## src/rtl/jtkiwi_pcm_mch.sv

```systemverilog
// jtkiwi_pcm_mch: multi-voice table-driven PCM player sharing one 8-bit ROM port
module jtkiwi_pcm_mch #(
   parameter int CH = 2,
   parameter int AW = 16,
   parameter int IDW = 6,
   parameter logic [AW-1:0] TBL_BASE = 'h90,
   parameter int DIV = 3
) (
   input  logic              clk,
   input  logic              comb_rstn,
   input  logic              sample,
   input  logic [CH-1:0]     trig,
   input  logic [CH*IDW-1:0] idx,
   input  logic [CH-1:0]     loop,
   input  logic [CH-1:0]     stop,
   output logic [AW-1:0]     rom_addr,
   output logic              rom_cs,
   input  logic [7:0]        rom_data,
   input  logic              rom_ok,
   output logic [CH*8-1:0]   pcm,
   output logic [CH-1:0]     busy,
   output logic [CH-1:0]     done,
   output logic              ovr
);
   localparam int GW = CH > 1 ? $clog2(CH) : 1;
   typedef enum logic [1:0] {IDLE, LSB, MSB, PLAY} vst_e;
   typedef enum logic [1:0] {A_IDLE, A_REQ, A_WAIT} ast_e;
   vst_e          st_q[CH], st_d[CH];
   logic [AW-1:0] addr_q[CH], addr_d[CH], start_q[CH], start_d[CH];
   logic [7:0]    lsb_q[CH], lsb_d[CH], pcm_q[CH], pcm_d[CH];
   logic [CH-1:0] pend_q, pend_d, done_q, done_d, trig_l_q, trg;
   ast_e          arb_q, arb_d;
   logic [GW-1:0] gnt_q, gnt_d, sel;
   logic [AW-1:0] rom_addr_q, rom_addr_d;
   logic [3:0]    cnt_q, cnt_d;
   logic          any, fin, se;
   logic          kill_q, kill_d, rom_cs_q, rom_cs_d, ovr_q, ovr_d;
   logic          sample_l_q, tick_q, tick_d;

   assign se     = sample & ~sample_l_q;
   assign trg    = trig & ~trig_l_q;
   assign cnt_d  = se ? (cnt_q == 4'(DIV-1) ? 4'd0 : cnt_q + 4'd1) : cnt_q;
   assign tick_d = se && cnt_q == 4'(DIV-1);

   // kill marks an in-flight fetch whose voice was retriggered or stopped
   always_comb begin
      sel = '0;
      any = 1'b0;
      for (int c = CH-1; c >= 0; c--) if (pend_q[c]) begin
         sel = GW'(c);
         any = 1'b1;
      end
      arb_d      = arb_q;
      gnt_d      = gnt_q;
      rom_addr_d = rom_addr_q;
      rom_cs_d   = rom_cs_q;
      kill_d     = kill_q | trg[gnt_q] | stop[gnt_q];
      fin        = 1'b0;
      case (arb_q)
         A_IDLE: if (any) begin
            arb_d      = A_REQ;
            gnt_d      = sel;
            rom_addr_d = addr_q[sel];
            rom_cs_d   = 1'b1;
            kill_d     = trg[sel] | stop[sel];
         end
         A_REQ: arb_d = A_WAIT;
         default: if (rom_ok) begin
            arb_d    = A_IDLE;
            rom_cs_d = 1'b0;
            fin      = 1'b1;
         end
      endcase
   end

   always_comb begin
      ovr_d = ovr_q;
      for (int c = 0; c < CH; c++) begin
         st_d[c]    = st_q[c];
         addr_d[c]  = addr_q[c];
         start_d[c] = start_q[c];
         lsb_d[c]   = lsb_q[c];
         pcm_d[c]   = pcm_q[c];
         pend_d[c]  = pend_q[c];
         done_d[c]  = 1'b0;
         if (fin && !kill_d && gnt_q == GW'(c)) begin
            pend_d[c] = 1'b0;
            case (st_q[c])
               LSB: begin
                  lsb_d[c]  = rom_data;
                  addr_d[c] = addr_q[c] + 1'b1;
                  st_d[c]   = MSB;
               end
               MSB: begin
                  addr_d[c]  = AW'({rom_data, lsb_q[c]});
                  start_d[c] = AW'({rom_data, lsb_q[c]});
                  st_d[c]    = PLAY;
               end
               PLAY: begin
                  pcm_d[c]  = rom_data;
                  addr_d[c] = addr_q[c] + 1'b1;
                  if (rom_data == 8'd0 || addr_q[c] == '1) begin
                     addr_d[c] = loop[c] ? start_q[c] : addr_d[c];
                     st_d[c]   = loop[c] ? PLAY : IDLE;
                     done_d[c] = !loop[c];
                  end
               end
               default: ;
            endcase
         end
         if (stop[c]) begin
            st_d[c]   = IDLE;
            pend_d[c] = 1'b0;
            pcm_d[c]  = 8'd0;
         end else if (trg[c]) begin
            st_d[c]   = LSB;
            addr_d[c] = TBL_BASE + AW'({idx[c*IDW +: IDW], 1'b0});
            pend_d[c] = 1'b0;
         end else if (tick_q && st_d[c] != IDLE) begin
            ovr_d     = ovr_d | pend_d[c];
            pend_d[c] = 1'b1;
         end
      end
   end

   always_ff @(posedge clk or negedge comb_rstn)
      if (!comb_rstn) begin
         st_q       <= '{default: IDLE};
         addr_q     <= '{default: '0};
         start_q    <= '{default: '0};
         lsb_q      <= '{default: '0};
         pcm_q      <= '{default: '0};
         pend_q     <= '0;
         done_q     <= '0;
         trig_l_q   <= '0;
         arb_q      <= A_IDLE;
         gnt_q      <= '0;
         rom_addr_q <= '0;
         rom_cs_q   <= 1'b0;
         kill_q     <= 1'b0;
         ovr_q      <= 1'b0;
         cnt_q      <= '0;
         sample_l_q <= 1'b0;
         tick_q     <= 1'b0;
      end else begin
         st_q       <= st_d;
         addr_q     <= addr_d;
         start_q    <= start_d;
         lsb_q      <= lsb_d;
         pcm_q      <= pcm_d;
         pend_q     <= pend_d;
         done_q     <= done_d;
         trig_l_q   <= trig;
         arb_q      <= arb_d;
         gnt_q      <= gnt_d;
         rom_addr_q <= rom_addr_d;
         rom_cs_q   <= rom_cs_d;
         kill_q     <= kill_d;
         ovr_q      <= ovr_d;
         cnt_q      <= cnt_d;
         sample_l_q <= sample;
         tick_q     <= tick_d;
      end

   for (genvar i = 0; i < CH; i++) begin : g_out
      assign pcm[i*8 +: 8] = pcm_q[i];
      assign busy[i]       = st_q[i] != IDLE;
   end
   assign done     = done_q;
   assign rom_addr = rom_addr_q;
   assign rom_cs   = rom_cs_q;
   assign ovr      = ovr_q;
endmodule

```

## config.mk

```make
export PLATFORM = ihp-sg13g2
export DESIGN_NAME = jtkiwi_pcm_mch
export DESIGN_NICKNAME = d
export VERILOG_FILES = /design/src/rtl/jtkiwi_pcm_mch.sv
export SDC_FILE = /design/constraint.sdc
export NUM_CORES = 1
export LEC_CHECK = 0
export ABC_AREA = 1
export BUFFER_PORTS_ARGS = -buffer_cell sg13g2_buf_2
export CORE_MARGIN = 20
export CORE_UTILIZATION = 49
export DETAILED_ROUTE_END_ITERATION = 12
export PLACE_DENSITY_LB_ADDON = 0.15
export SKIP_LAST_GASP = 1
export SYNTH_ARGS = -nofsm -noshare
export SYNTH_HDL_FRONTEND = slang
export SYNTH_SLANG_ARGS = --single-unit
export TNS_END_PERCENT = 5
```

## constraint.sdc

```tcl
create_clock -name clk -period 2.09 [get_ports clk]
set_input_delay 0.3135 -clock clk [delete_from_list [all_inputs] [get_ports clk]]
set_output_delay 0.3135 -clock clk [all_outputs]
set_load 0.03 [all_outputs]
```

-- After elaboration in Yosys (flattened, before gate mapping)
Cells that the tools add are included.
- register bits after elaboration: 134
- input bits: 30
- output and inout bits: 38
- word-level logic and storage cells: 161
- $add $sub $neg: 5
- order comparisons: 3
- eq/ne operators: 11
- mux-type cells: 75
- bitwise gates (word level): 12
- reduce and logical (&&, ||, !) cells: 33
- operator list (operator ; number):
    $mux 16 ; 13
    $pmux 16 s3 ; 2
    $mux 8 ; 6
    $mux 1 ; 37
    $add 16x1->16 const B ; 2
    $eq 16x16->1 const B ; 2
    $mux 2 ; 12
    $add 8x7->9 const A ; 2
    $reduce_bool 2->1 ; 9
    $reduce_and 2->1 ; 8
    $pmux 2 s3 ; 2
    $eq 2x2->1 const B ; 4
    $logic_not 8->1 ; 1
    $eq 2x1->1 const B ; 3
    $logic_and 1x1->1 ; 6
    $or 1x1->1 ; 5
    $add 4x1->4 const B ; 1
    $eq 4x2->1 const B ; 1
    $lt 1x2->1 const B ; 2
    $mux 4 ; 1
    $pmux 2 s2 ; 1
    $logic_not 1->1 ; 3
    $not 1->1 ; 3
    $reduce_and 3->1 ; 1
    other kinds (11) ; 12

-- Logic depth before layout (Yosys ltp)
Gate-level depths: netlist of the first run.
- depth in word-level cells: 21
- depth in mapped cells: 18
- depth with buffers taken out: 16

-- Worst setup path before layout of the first run
OpenSTA, ideal clock, no wires.
- path type: reg-to-reg
- from: reg addr_q[0] (netlist bit)
- to: reg addr_q[3] (netlist bit)
- library setup time: 0.129 ns
- arrival time: 1.880 ns
- required time: 1.961 ns
- slack: 0.081 ns
- cell stages (with the launch flop): 16
- buffers on the path: 3
- clock period less this slack: 2.009 ns
- path through: dfrbpq_1 -> buf_16 -> nand2_2 -> nor3_2 -> nand4_1 -> nor3_2 -> nand4_1 -> nor3_2 -> nand3_1 -> nand2_2 -> nand2_2 -> buf_8 -> buf_16 -> o21ai_1 -> nand2_1 -> a22oi_1
- RTL lines (what ; line ; text):
    from (decl) ; 29 ; logic [AW-1:0] addr_q[CH], addr_d[CH], start_q[CH], start_d[CH];
    from (signal assigned) ; 147 ; addr_q <= addr_d;

==> flow_summary.json, run 1 <==
{
  "ios": 68,
  "p_leak_uw": 0.693,
  "fillers": 1325,
  "final-setup-viol-count": 0,
  "cp_slowest_stage_delay_ns": 0.22,
  "rsz0062_at_grt": "true",
  "drcViolationCount": 0,
  "cts-root-buf": "buf_8",
  "first_global_vias": 6286,
  "syn2layout_area_growth_pct": 20.0,
  "hold_buffers": 0,
  "hold_depth": 1,
  "wl_metal2_um": 14000,
  "fmax_ghz": 0.508,
  "cp_top_family": "simple AND/OR/NAND/NOR gates",
  "synth_ff_type": "dfrbpq_1",
  "tns_ns": 0,
  "syn_nets": 839,
  "cts_max_level": 5,
  "insertion_delay_ns": 0.37,
  "metal3_length_um": 12700,
  "multi_input_area_um2": 4890,
  "start_util": 0.505,
  "drv_slew": 0,
  "wl_per_cell_um": 28.2,
  "cpMostUsedCell": "nor3_2",
  "path_max_fanout": 5,
  "yosysSeqAreaShare": 0.528,
  "taps": 0,
  "drt_iter0_drc": 432,
  "ys_ff_latch": 134,
  "start_kind": "flip-flop",
  "ff_latch_area_um2": 6570,
  "hold_class": "in2reg",
  "diodes": 0,
  "max-clock-path-buffers": 3,
  "ff2ff_setup_slack_ns": 0.12,
  "first_pass_iters": 5,
  "clk_pin_slew_worst_paths_ns": 0.02,
  "syn-instance-count": 809,
  "antenna_left": 0,
  "powerDensity_nw_per_um2": 517,
  "arrival_ns": 2.22,
  "whs_ns": 0.0381,
  "outcome": "finished, violations left",
  "irDropWorstVdd_mv": 10.2,
  "antenna_found_initial": 0,
  "die_y_um": 199,
  "wirelength_um": 27900,
  "die_w_um": 199,
  "rows": 41,
  "period_minus_slack_ns": 1.97,
  "drive_gt1_frac": 0.151,
  "skew_ns": 0.00609,
  "viasPerCell": 6.42,
  "path_class": "reg2reg",
  "dp_hpwl_um": 21300,
  "grt_max_degree": 17,
  "synth-warning-count": 1,
  "overflow": 0,
  "cap_violations": 0,
  "vias": 6357,
  "core_area_um2": 24600,
  "failed_checks": "max-fanout violations",
  "r2r-end": "addr_q[15]",
  "grt_pass1_wl_um": 42700,
  "wl_metal4_um": 1160,
  "r2r-start": "addr_q[1]",
  "post-route-period-util": 0.943,
  "grt_usage": 0.0949,
  "required_ns": 2.34,
  "hold_end": "sample_l_q",
  "ff2ff_path_depth": 14,
  "fanout_violations": 1,
  "path_buf_inv": 2,
  "maxSlewHeadroom": 0.848,
  "worstPathCellList": "nand2_2 -> nor3_2 -> nand4_1 -> buf_2 -> nor3_2 -> nand4_1 -> nor3_2 -> nand3_1 -> buf_1 -> a21oi_2 -> nand2_2 -> o21ai_1 -> nor2_1 -> nor2_1",
  "place_congestion": 0.520,
  "die_area_um2": 39700,
  "critPathCaptureType": "flip-flop",
  "io_buffers": 67,
  "cp_slowest_cell": "dfrbpq_1",
  "worstHoldStart": "sample",
  "synth.avg_cell_area_um2": 15.4,
  "hold_viol": 0,
  "fin_nets": 1016,
  "cts_tree": "built",
  "yosysUniqueCellTypes": 28,
  "worst_slew_pin_slew_ns": 0.382,
  "cts_made_buffers": 49,
  "cts.sinks": 134,
  "syn-cell-area_um2": 12400
}
==> through the flow <==
step                cell area (µm²)  utilization  total power (µW)  setup slack [ns]  instances
finish                        14900        0.606              7700             0.120        990
global placement              13300        0.541              4490            0.0885        929
CTS                           14900        0.603              7730            0.0614        984
detailed placement            13300        0.541              4510           -0.0219        929
global route                  14900        0.606              7930           -0.0482        990
floorplan                     12400            -              4220            0.0806        809
==> metal layers <==
metal   GRT usage  vias up  share of wire
Metal5          0        -        0.00075
Metal4    0.00113        2          0.042
Metal3      0.153      187           0.46
Metal2      0.234     2999           0.50
Metal1          -     3169              -
==> power by group <==
part           internal (µW)  switching (µW)
combinational            220             395
sequential              3750             122
clock                   2270             942
total                   6240            1460
==> logic make-up after synthesis <==
| family | count (synthesis) | share of synthesized area |
|---|---|---|
| AO/OA/AOI/OAI | 232 | 0.184 |
| XOR/XNOR | 21 | 0.0245 |
| buffers and inverters | 143 | 0.0787 |
| flip-flops | 134 | 0.528 |
| multiplexers | 6 | 0.00876 |
| AND/OR/NAND/NOR | 273 | 0.176 |
==> flip-flops by register name, indices dropped and copies added (netlist names), 4 cells and up <==
signal    flops
st_q          4
cnt_q         4
start_q      32
addr_q       32
lsb_q        16
pcm          16
rom_addr     16
==> worst reg2reg max path: stages, from the launching register on <==
cell and delay (ns):
dfrbpq_1 0.22, nand2_2 0.09, nor3_2 0.09, nand4_1 0.10
buf_2 0.11, nor3_2 0.12, nand4_1 0.21, nor3_2 0.13
nand3_1 0.20, buf_1 0.12, a21oi_2 0.13, nand2_2 0.10
o21ai_1 0.12, nor2_1 0.06, nor2_1 0.05
==> how the worst max path moves through the flow <==
stage | slack [ns] | cells after the start | endpoint | startpoint
2_1_floorplan | 0.08 | 15 | addr_q[3] | addr_q[0]
3_3_place_gp | 0.09 | 15 | pcm[12] | trig[0]
3_5_place_dp | -0.02 | 15 | pcm[13] | trig[0]
4_1_cts | 0.06 | 13 | addr_q[2] | addr_q[2]
5_1_grt | -0.05 | 14 | addr_q[15] | addr_q[1]
6_report | 0.12 | 14 | addr_q[15] | addr_q[1]
==> final cells by class <==
class	instances	area share
clock buffer	49	0.101
clock inverter	6	0.00219
inverter	106	0.0387
multi-input combinational	532	0.328
sequential	134	0.440
timing repair buffer	163	0.0899
==> layout by cell type (no fill, tap or decap), drive strengths merged, types with 12 or more instances in the layout <==
master,instances
dfrbpq,134
xnor2,15
buf,212
a21oi,85
a22oi,34
inv,112
nor2b,12
nand2,142
nor2,66
nor3,14
nand3,25
a221oi,18
o21ai,92
==> cell usage after synthesis (all sizes together), types with 2 or more instances <==
master	instances	area, µm²
and2	2	18.1
a221oi	18	261
o21ai	92	835
xor2	6	87.1
a22oi	34	369
nand3	25	227
buf	37	401
nor2	66	479
xnor2	15	218
nor3	14	171
mux2	6	109
a21oi	85	782
nand2b	6	54.4
dfrbpq	134	6560
nand4	4	43.5
nor2b	12	109
inv	106	577
nand2	142	1060
a21o	3	38.1
==> timing repair <==
item	CTS	global route
setup buffers	0	6
setup endpoints to repair	0	58
gates resized for setup	0	5
(Power assumes the default switching activity.)
==> run 2, diff against run 1 <==
Settings changed: SETUP_SLACK_MARGIN set to 0.4.
Clock period 2.09 ns to 1.8 ns, I/O delays scaled along.
==> run 2 against run 1 <==
The flow finishes with violations (max-fanout violations, negative setup slack). Critical path depth unchanged. Via count increased by 2.4%. Global-route usage increased by 0.062 points. Worst hold slack improved by 0.030 ns. Clock-buffer cell count increased by 1. Clock power increased by 17%. Utilization increased by 2.4 points. Design area increased by 3.9%. Worst setup slack got worse by 0.23 ns. Total power increased by 17%. Non-clock buffer count increased by 60. Sequential share of layout area decreased by 1.7 points. Critical path type unchanged. Critical endpoint is now addr_q[5]. Largest cell class unchanged. Largest power group unchanged.
==> flow_summary.json, run 2 (synthesized netlist as in run 1, its figures left out) <==
{
  "start_util": 0.505,
  "place_inst": 979,
  "viasPerCell": 6.19,
  "critPathCaptureType": "flip-flop",
  "wl_metal4_um": 1210,
  "worstPathCellList": "nand2_2 -> nor3_2 -> nand4_1 -> nor3_2 -> nand4_1 -> nor3_2 -> nand3_1 -> buf_4 -> nand2_2 -> nand2_2 -> buf_8 -> o21ai_1 -> nand2_1 -> a22oi_1",
  "drt_iter0_drc": 371,
  "metal3_length_um": 13100,
  "place_congestion": 0.519,
  "cts-root-buf": "buf_8",
  "hold_class": "in2reg",
  "die_area_um2": 39700,
  "dp_hpwl_um": 21600,
  "rsz0062_at_grt": "true",
  "insertion_delay_ns": 0.37,
  "cp_slowest_stage_delay_ns": 0.20,
  "antenna_found_initial": 0,
  "wl_metal2_um": 14100,
  "first_pass_iters": 5,
  "cp_slowest_cell": "dfrbpq_2",
  "drcViolationCount": 0,
  "skew_ns": 0.00562,
  "wirelength_um": 28400,
  "cts_tree": "built",
  "drive_gt1_frac": 0.158,
  "fillers": 1250,
  "drv_slew": 0,
  "worst_slew_pin_slew_ns": 0.388,
  "fanout_violations": 1,
  "overflow": 0,
  "fmax_ghz": 0.523,
  "cp_top_family": "simple AND/OR/NAND/NOR gates",
  "period_minus_slack_ns": 1.91,
  "post-route-period-util": 1.06,
  "final_cell_mix": "dfrbpq_1 (133), nand2_1 (132), buf_1 (128)",
  "path_max_fanout": 8,
  "powerDensity_nw_per_um2": 581,
  "routed.top_layer": "Metal4",
  "final-setup-viol-count": 30,
  "wl_per_cell_um": 27.1,
  "die_w_um": 199,
  "cts_max_level": 5,
  "fin_nets": 1076,
  "clk_pin_slew_worst_paths_ns": 0.02,
  "cap_violations": 0,
  "grt_pass1_wl_um": 43400,
  "taps": 0,
  "first_global_vias": 6508,
  "path_buf_inv": 2,
  "ios": 68,
  "core_area_um2": 24600,
  "irDropWorstVdd_mv": 14.7,
  "io_buffers": 67,
  "reg.largest.list": "addr_q: 32 flops, start_q: 32 flops",
  "finalPower_uw": 9000,
  "start_kind": "flip-flop",
  "required_ns": 2.03,
  "max-clock-path-buffers": 3,
  "ff_latch_area_um2": 6570,
  "fin_ws_ns": -0.112,
  "cts_made_buffers": 49,
  "failed_checks": "max-fanout violations, negative setup slack",
  "hold_viol": 0,
  "grt_usage": 0.0955,
  "layout_commonest_cell": "dfrbpq_1",
  "fin_cells": 1051,
  "grt_max_degree": 17,
  "rows": 41,
  "arrival_ns": 2.14,
  "syn2layout_area_growth_pct": 24.7,
  "p_leak_uw": 0.676,
  "multi_input_area_um2": 4910,
  "die_y_um": 199,
  "whs_ns": 0.0681,
  "path_class": "reg2reg",
  "antenna_left": 0,
  "cts.sinks": 134,
  "diodes": 0,
  "maxSlewHeadroom": 0.845,
  "outcome": "finished, violations left",
  "vias": 6508
}
[run 2: final cells by class]
| cell class | instances | area share |
|---|---|---|
| Timing Repair Buffer | 223 | 0.123 |
| Clock buffer | 50 | 0.0975 |
| Clock inverter | 6 | 0.00211 |
| Inverter | 106 | 0.0372 |
| Sequential cell | 134 | 0.424 |
| Multi-Input combinational cell | 532 | 0.317 |
[run 2: metal layers]
layer,vias to the layer above,GRT usage
Metal1,3291,-
Metal2,3012,0.231
Metal3,205,0.157
Metal4,0,0.00214
Metal5,-,0
[run 2: power by group]
group	internal (µW)	switching [µW]
Combinational	277	492
Clock	2650	1120
Sequential	4350	120
[run 2: repair_timing]
action	in CTS	in global routing
setup buffers	5	10
hold buffers	1	0
setup endpoints to repair	105	112
gates resized for setup	3	5
pin swaps	0	4
endpoints found under the hold margin	1	0
gates cloned	0	0
[run 2: through the flow]
stage	util	setup TNS, ns	setup WS [ns]	area [µm²]
2_1_floorplan	-	-3.63	-0.183	12400
3_3_place_gp	0.559	-0.661	-0.0439	13800
3_5_place_dp	0.559	-1.84	-0.0813	13800
4_1_cts	0.625	-0.122	-0.0338	15400
5_1_grt	0.629	-9.55	-0.234	15500
6_report	0.629	-1.59	-0.112	15500
[run 2: worst paths after layout]
path	startpoint	end	slack (ns)	cells past startpoint
worst min register to register	cnt_q[2]	cnt_q[2]	0.29	1
worst max-delay path	addr_q[0]	addr_q[5]	-0.11	14
min in group asynchronous	comb_rstn	addr_q[3]	0.32	2
worst min-delay path	idx[3]	addr_q[20]	0.07	2
max in group asynchronous	comb_rstn	pcm[1]	1.05	4
worst max register to register	addr_q[0]	addr_q[5]	-0.11	14
[run 2: worst register-to-register path, delay by kind of cell (launching register included)]
family	cells	stage delay [ns]
buffers and inverters	2	0.24
and+or+nand+nor	10	1.15
DFF	1	0.20
AOI/OAI and AO/OA	2	0.17
==> run 3, diff against run 2 <==
--- a/config.mk
+++ b/config.mk
@@ -9,3 +9,3 @@
 export BUFFER_PORTS_ARGS = -buffer_cell sg13g2_buf_2
-export CORE_MARGIN = 20
+export CORE_MARGIN = 35
 export CORE_UTILIZATION = 49
@@ -15,2 +15,3 @@
 export SKIP_LAST_GASP = 1
+export SLEW_MARGIN = 0
 export SYNTH_ARGS = -nofsm -noshare
==> constraint.sdc (replaced) <==
create_clock -name clk -period 1.8 [get_ports clk]
set_input_delay 0.18 -clock clk [delete_from_list [all_inputs] [get_ports clk]]
set_output_delay 0.18 -clock clk [all_outputs]
set_load 0.03 [all_outputs]
==> run 3 against run 2 <==
Fmax rose by 0.47%. The run still ends with max-fanout violations, negative setup slack unresolved. Routed wire length rose by 4.8%. Clock skew fell by 0.00088 ns. Largest power group unchanged. Clock-buffer cell count did not move. Largest cell class unchanged. Highest routed layer is now Metal5. Die area rose by 32%. Critical endpoint is now addr_q[11].
==> flow_summary.json, run 3 (synthesized netlist as in run 1, its figures left out) <==
{
  "hold_depth": 3,
  "insertion_delay_ns": 0.37,
  "ios": 68,
  "cts-root-buf": "buf_8",
  "reg.largest.list": "addr_q: 32 flops, start_q: 32 flops",
  "fin_nets": 1082,
  "wl_metal2_um": 15300,
  "path_class": "reg2reg",
  "place_inst": 965,
  "fin_cells": 1057,
  "utilization": 0.638,
  "cts_max_level": 5,
  "irDropWorstVdd_mv": 7.04,
  "wirelength_um": 29800,
  "worstHoldStart": "rom_ok",
  "wl_metal4_um": 1550,
  "drive_gt1_frac": 0.176,
  "powerDensity_nw_per_um2": 575,
  "drv_slew": 0,
  "core_area_um2": 24600,
  "diodes": 0,
  "antenna_found_initial": 0,
  "grt_use_metal4": 0.00248,
  "path_max_fanout": 5,
  "fanout_violations": 1,
  "overflow": 0,
  "start_kind": "flip-flop",
  "drt_iter0_drc": 413,
  "wl_per_cell_um": 28.2,
  "worst_slew_pin_slew_ns": 0.363,
  "metal3_length_um": 12900,
  "required_ns": 2.05,
  "fin_ws_ns": -0.103,
  "finalPower_uw": 9020,
  "syn2layout_area_growth_pct": 26.3,
  "ff2ff_path_depth": 14,
  "first_pass_iters": 5,
  "cts.sinks": 134,
  "p_leak_uw": 0.659,
  "hold_class": "in2reg",
  "whs_ns": 0.0233,
  "grt-busiest-layer": "Metal2",
  "clk_pin_slew_worst_paths_ns": 0.02,
  "max-clock-path-buffers": 3,
  "outcome": "finished, violations left",
  "metal2_usage": 0.186,
  "arrival_ns": 2.15,
  "critPathCaptureType": "flip-flop",
  "hold_viol": 0,
  "drcViolationCount": 0,
  "vias": 6561,
  "rsz0062_at_grt": "true",
  "viasPerCell": 6.21,
  "first_global_vias": 6599,
  "use_metal3": 0.118,
  "rows": 41,
  "die_y_um": 229,
  "cts_tree": "built",
  "io_buffers": 67,
  "grt_usage": 0.0748,
  "taps": 0,
  "die_area_um2": 52600,
  "antenna_left": 0,
  "layout_commonest_cell": "nand2_1",
  "period_minus_slack_ns": 1.90,
  "grt_pass1_wl_um": 45200,
  "r2r-start": "addr_q[0]",
  "hold_end": "arb_q[0]",
  "final_cell_mix": "nand2_1 (129), dfrbpq_1 (128), buf_1 (127)",
  "maxSlewHeadroom": 0.855,
  "post-route-period-util": 1.06,
  "place_congestion": 0.512,
  "r2r-end": "addr_q[11]",
  "cts_made_buffers": 49,
  "skew_ns": 0.00474,
  "cap_violations": 0,
  "ff2ff_setup_slack_ns": -0.10,
  "fmax_ghz": 0.525,
  "grt_max_degree": 17,
  "start_util": 0.505,
  "dp_hpwl_um": 22900,
  "failed_checks": "max-fanout violations, negative setup slack",
  "die_w_um": 229,
  "final-setup-viol-count": 14
}
==> run 3: cell count changes in the layout (fill, tap and decap cells not counted), sizes merged <==
| cell | previous run | this run |
|---|---|---|
| dlygate4sd3 | 1 | 13 |
| buf | 272 | 266 |
==> run 3: how the worst max path moves through the flow <==
stage	from	to	slack, ns	depth (start not counted)
2_1_floorplan	addr_q[0]	addr_q[3]	-0.18	15
3_3_place_gp	trig[0]	addr_q[6]	-0.02	16
3_5_place_dp	trig[0]	ovr	-0.04	15
4_1_cts	addr_q[19]	addr_q[16]	-0.01	13
5_1_grt	addr_q[0]	addr_q[11]	-0.24	14
6_report	addr_q[0]	addr_q[11]	-0.10	14
==> run 3: power breakdown <==
group          internal, µW  total, µW  switching [µW]
Clock                  2650       3760            1110
Sequential             4360       4470             112
Combinational           293        799             506
==> run 3: what timing repair did <==
| item | in CTS | in global routing |
|---|---|---|
| resized for setup | 6 | 32 |
| pin swaps | 1 | 10 |
| hold buffers | 13 | 0 |
| endpoints found under the setup margin | 105 | 108 |
| setup buffers | 7 | 16 |
| endpoints found under the hold margin | 13 | 0 |
==> run 3: cell type report <==
type / count / area, µm²
Clock buffer: 50 / 1510
Clock inverter: 6 / 32.7
Fill cell: 1281 / 8920
Inverter: 106 / 586
Multi-Input combinational cell: 532 / 4970
Sequential cell: 134 / 6580
Timing Repair Buffer: 229 / 2030
==> run 3: stage by stage <==
step	worst slack [ns]	TNS (ns)	area, µm²
after detailed placement	-0.0449	-0.377	13600
after global placement	-0.0248	-0.0547	13600
final	-0.103	-0.700	15700
after floorplan	-0.183	-3.63	12400
after global routing	-0.240	-4.91	15700
after CTS	-0.0129	-0.0192	15500
==> run 3: metal layers <==
| layer | up-vias | part of all wire |
|---|---|---|
| Metal5 | - | 0.00091 |
| Metal4 | 5 | 0.052 |
| Metal3 | 239 | 0.43 |
| Metal2 | 3020 | 0.51 |
| Metal1 | 3297 | - |
==> run 3: worst max-delay path, stage by stage, from the launching register on <==
cell      delay (ns)
dfrbpq_2        0.19
nand2_2         0.06
nor3_2          0.10
nand4_1         0.19
nor3_2          0.16
nand4_1         0.17
nor3_2          0.12
nand3_1         0.11
buf_4           0.11
buf_1           0.08
a21oi_2         0.14
nand2_2         0.12
o21ai_1         0.12
nor2_1          0.07
nor2_1          0.05
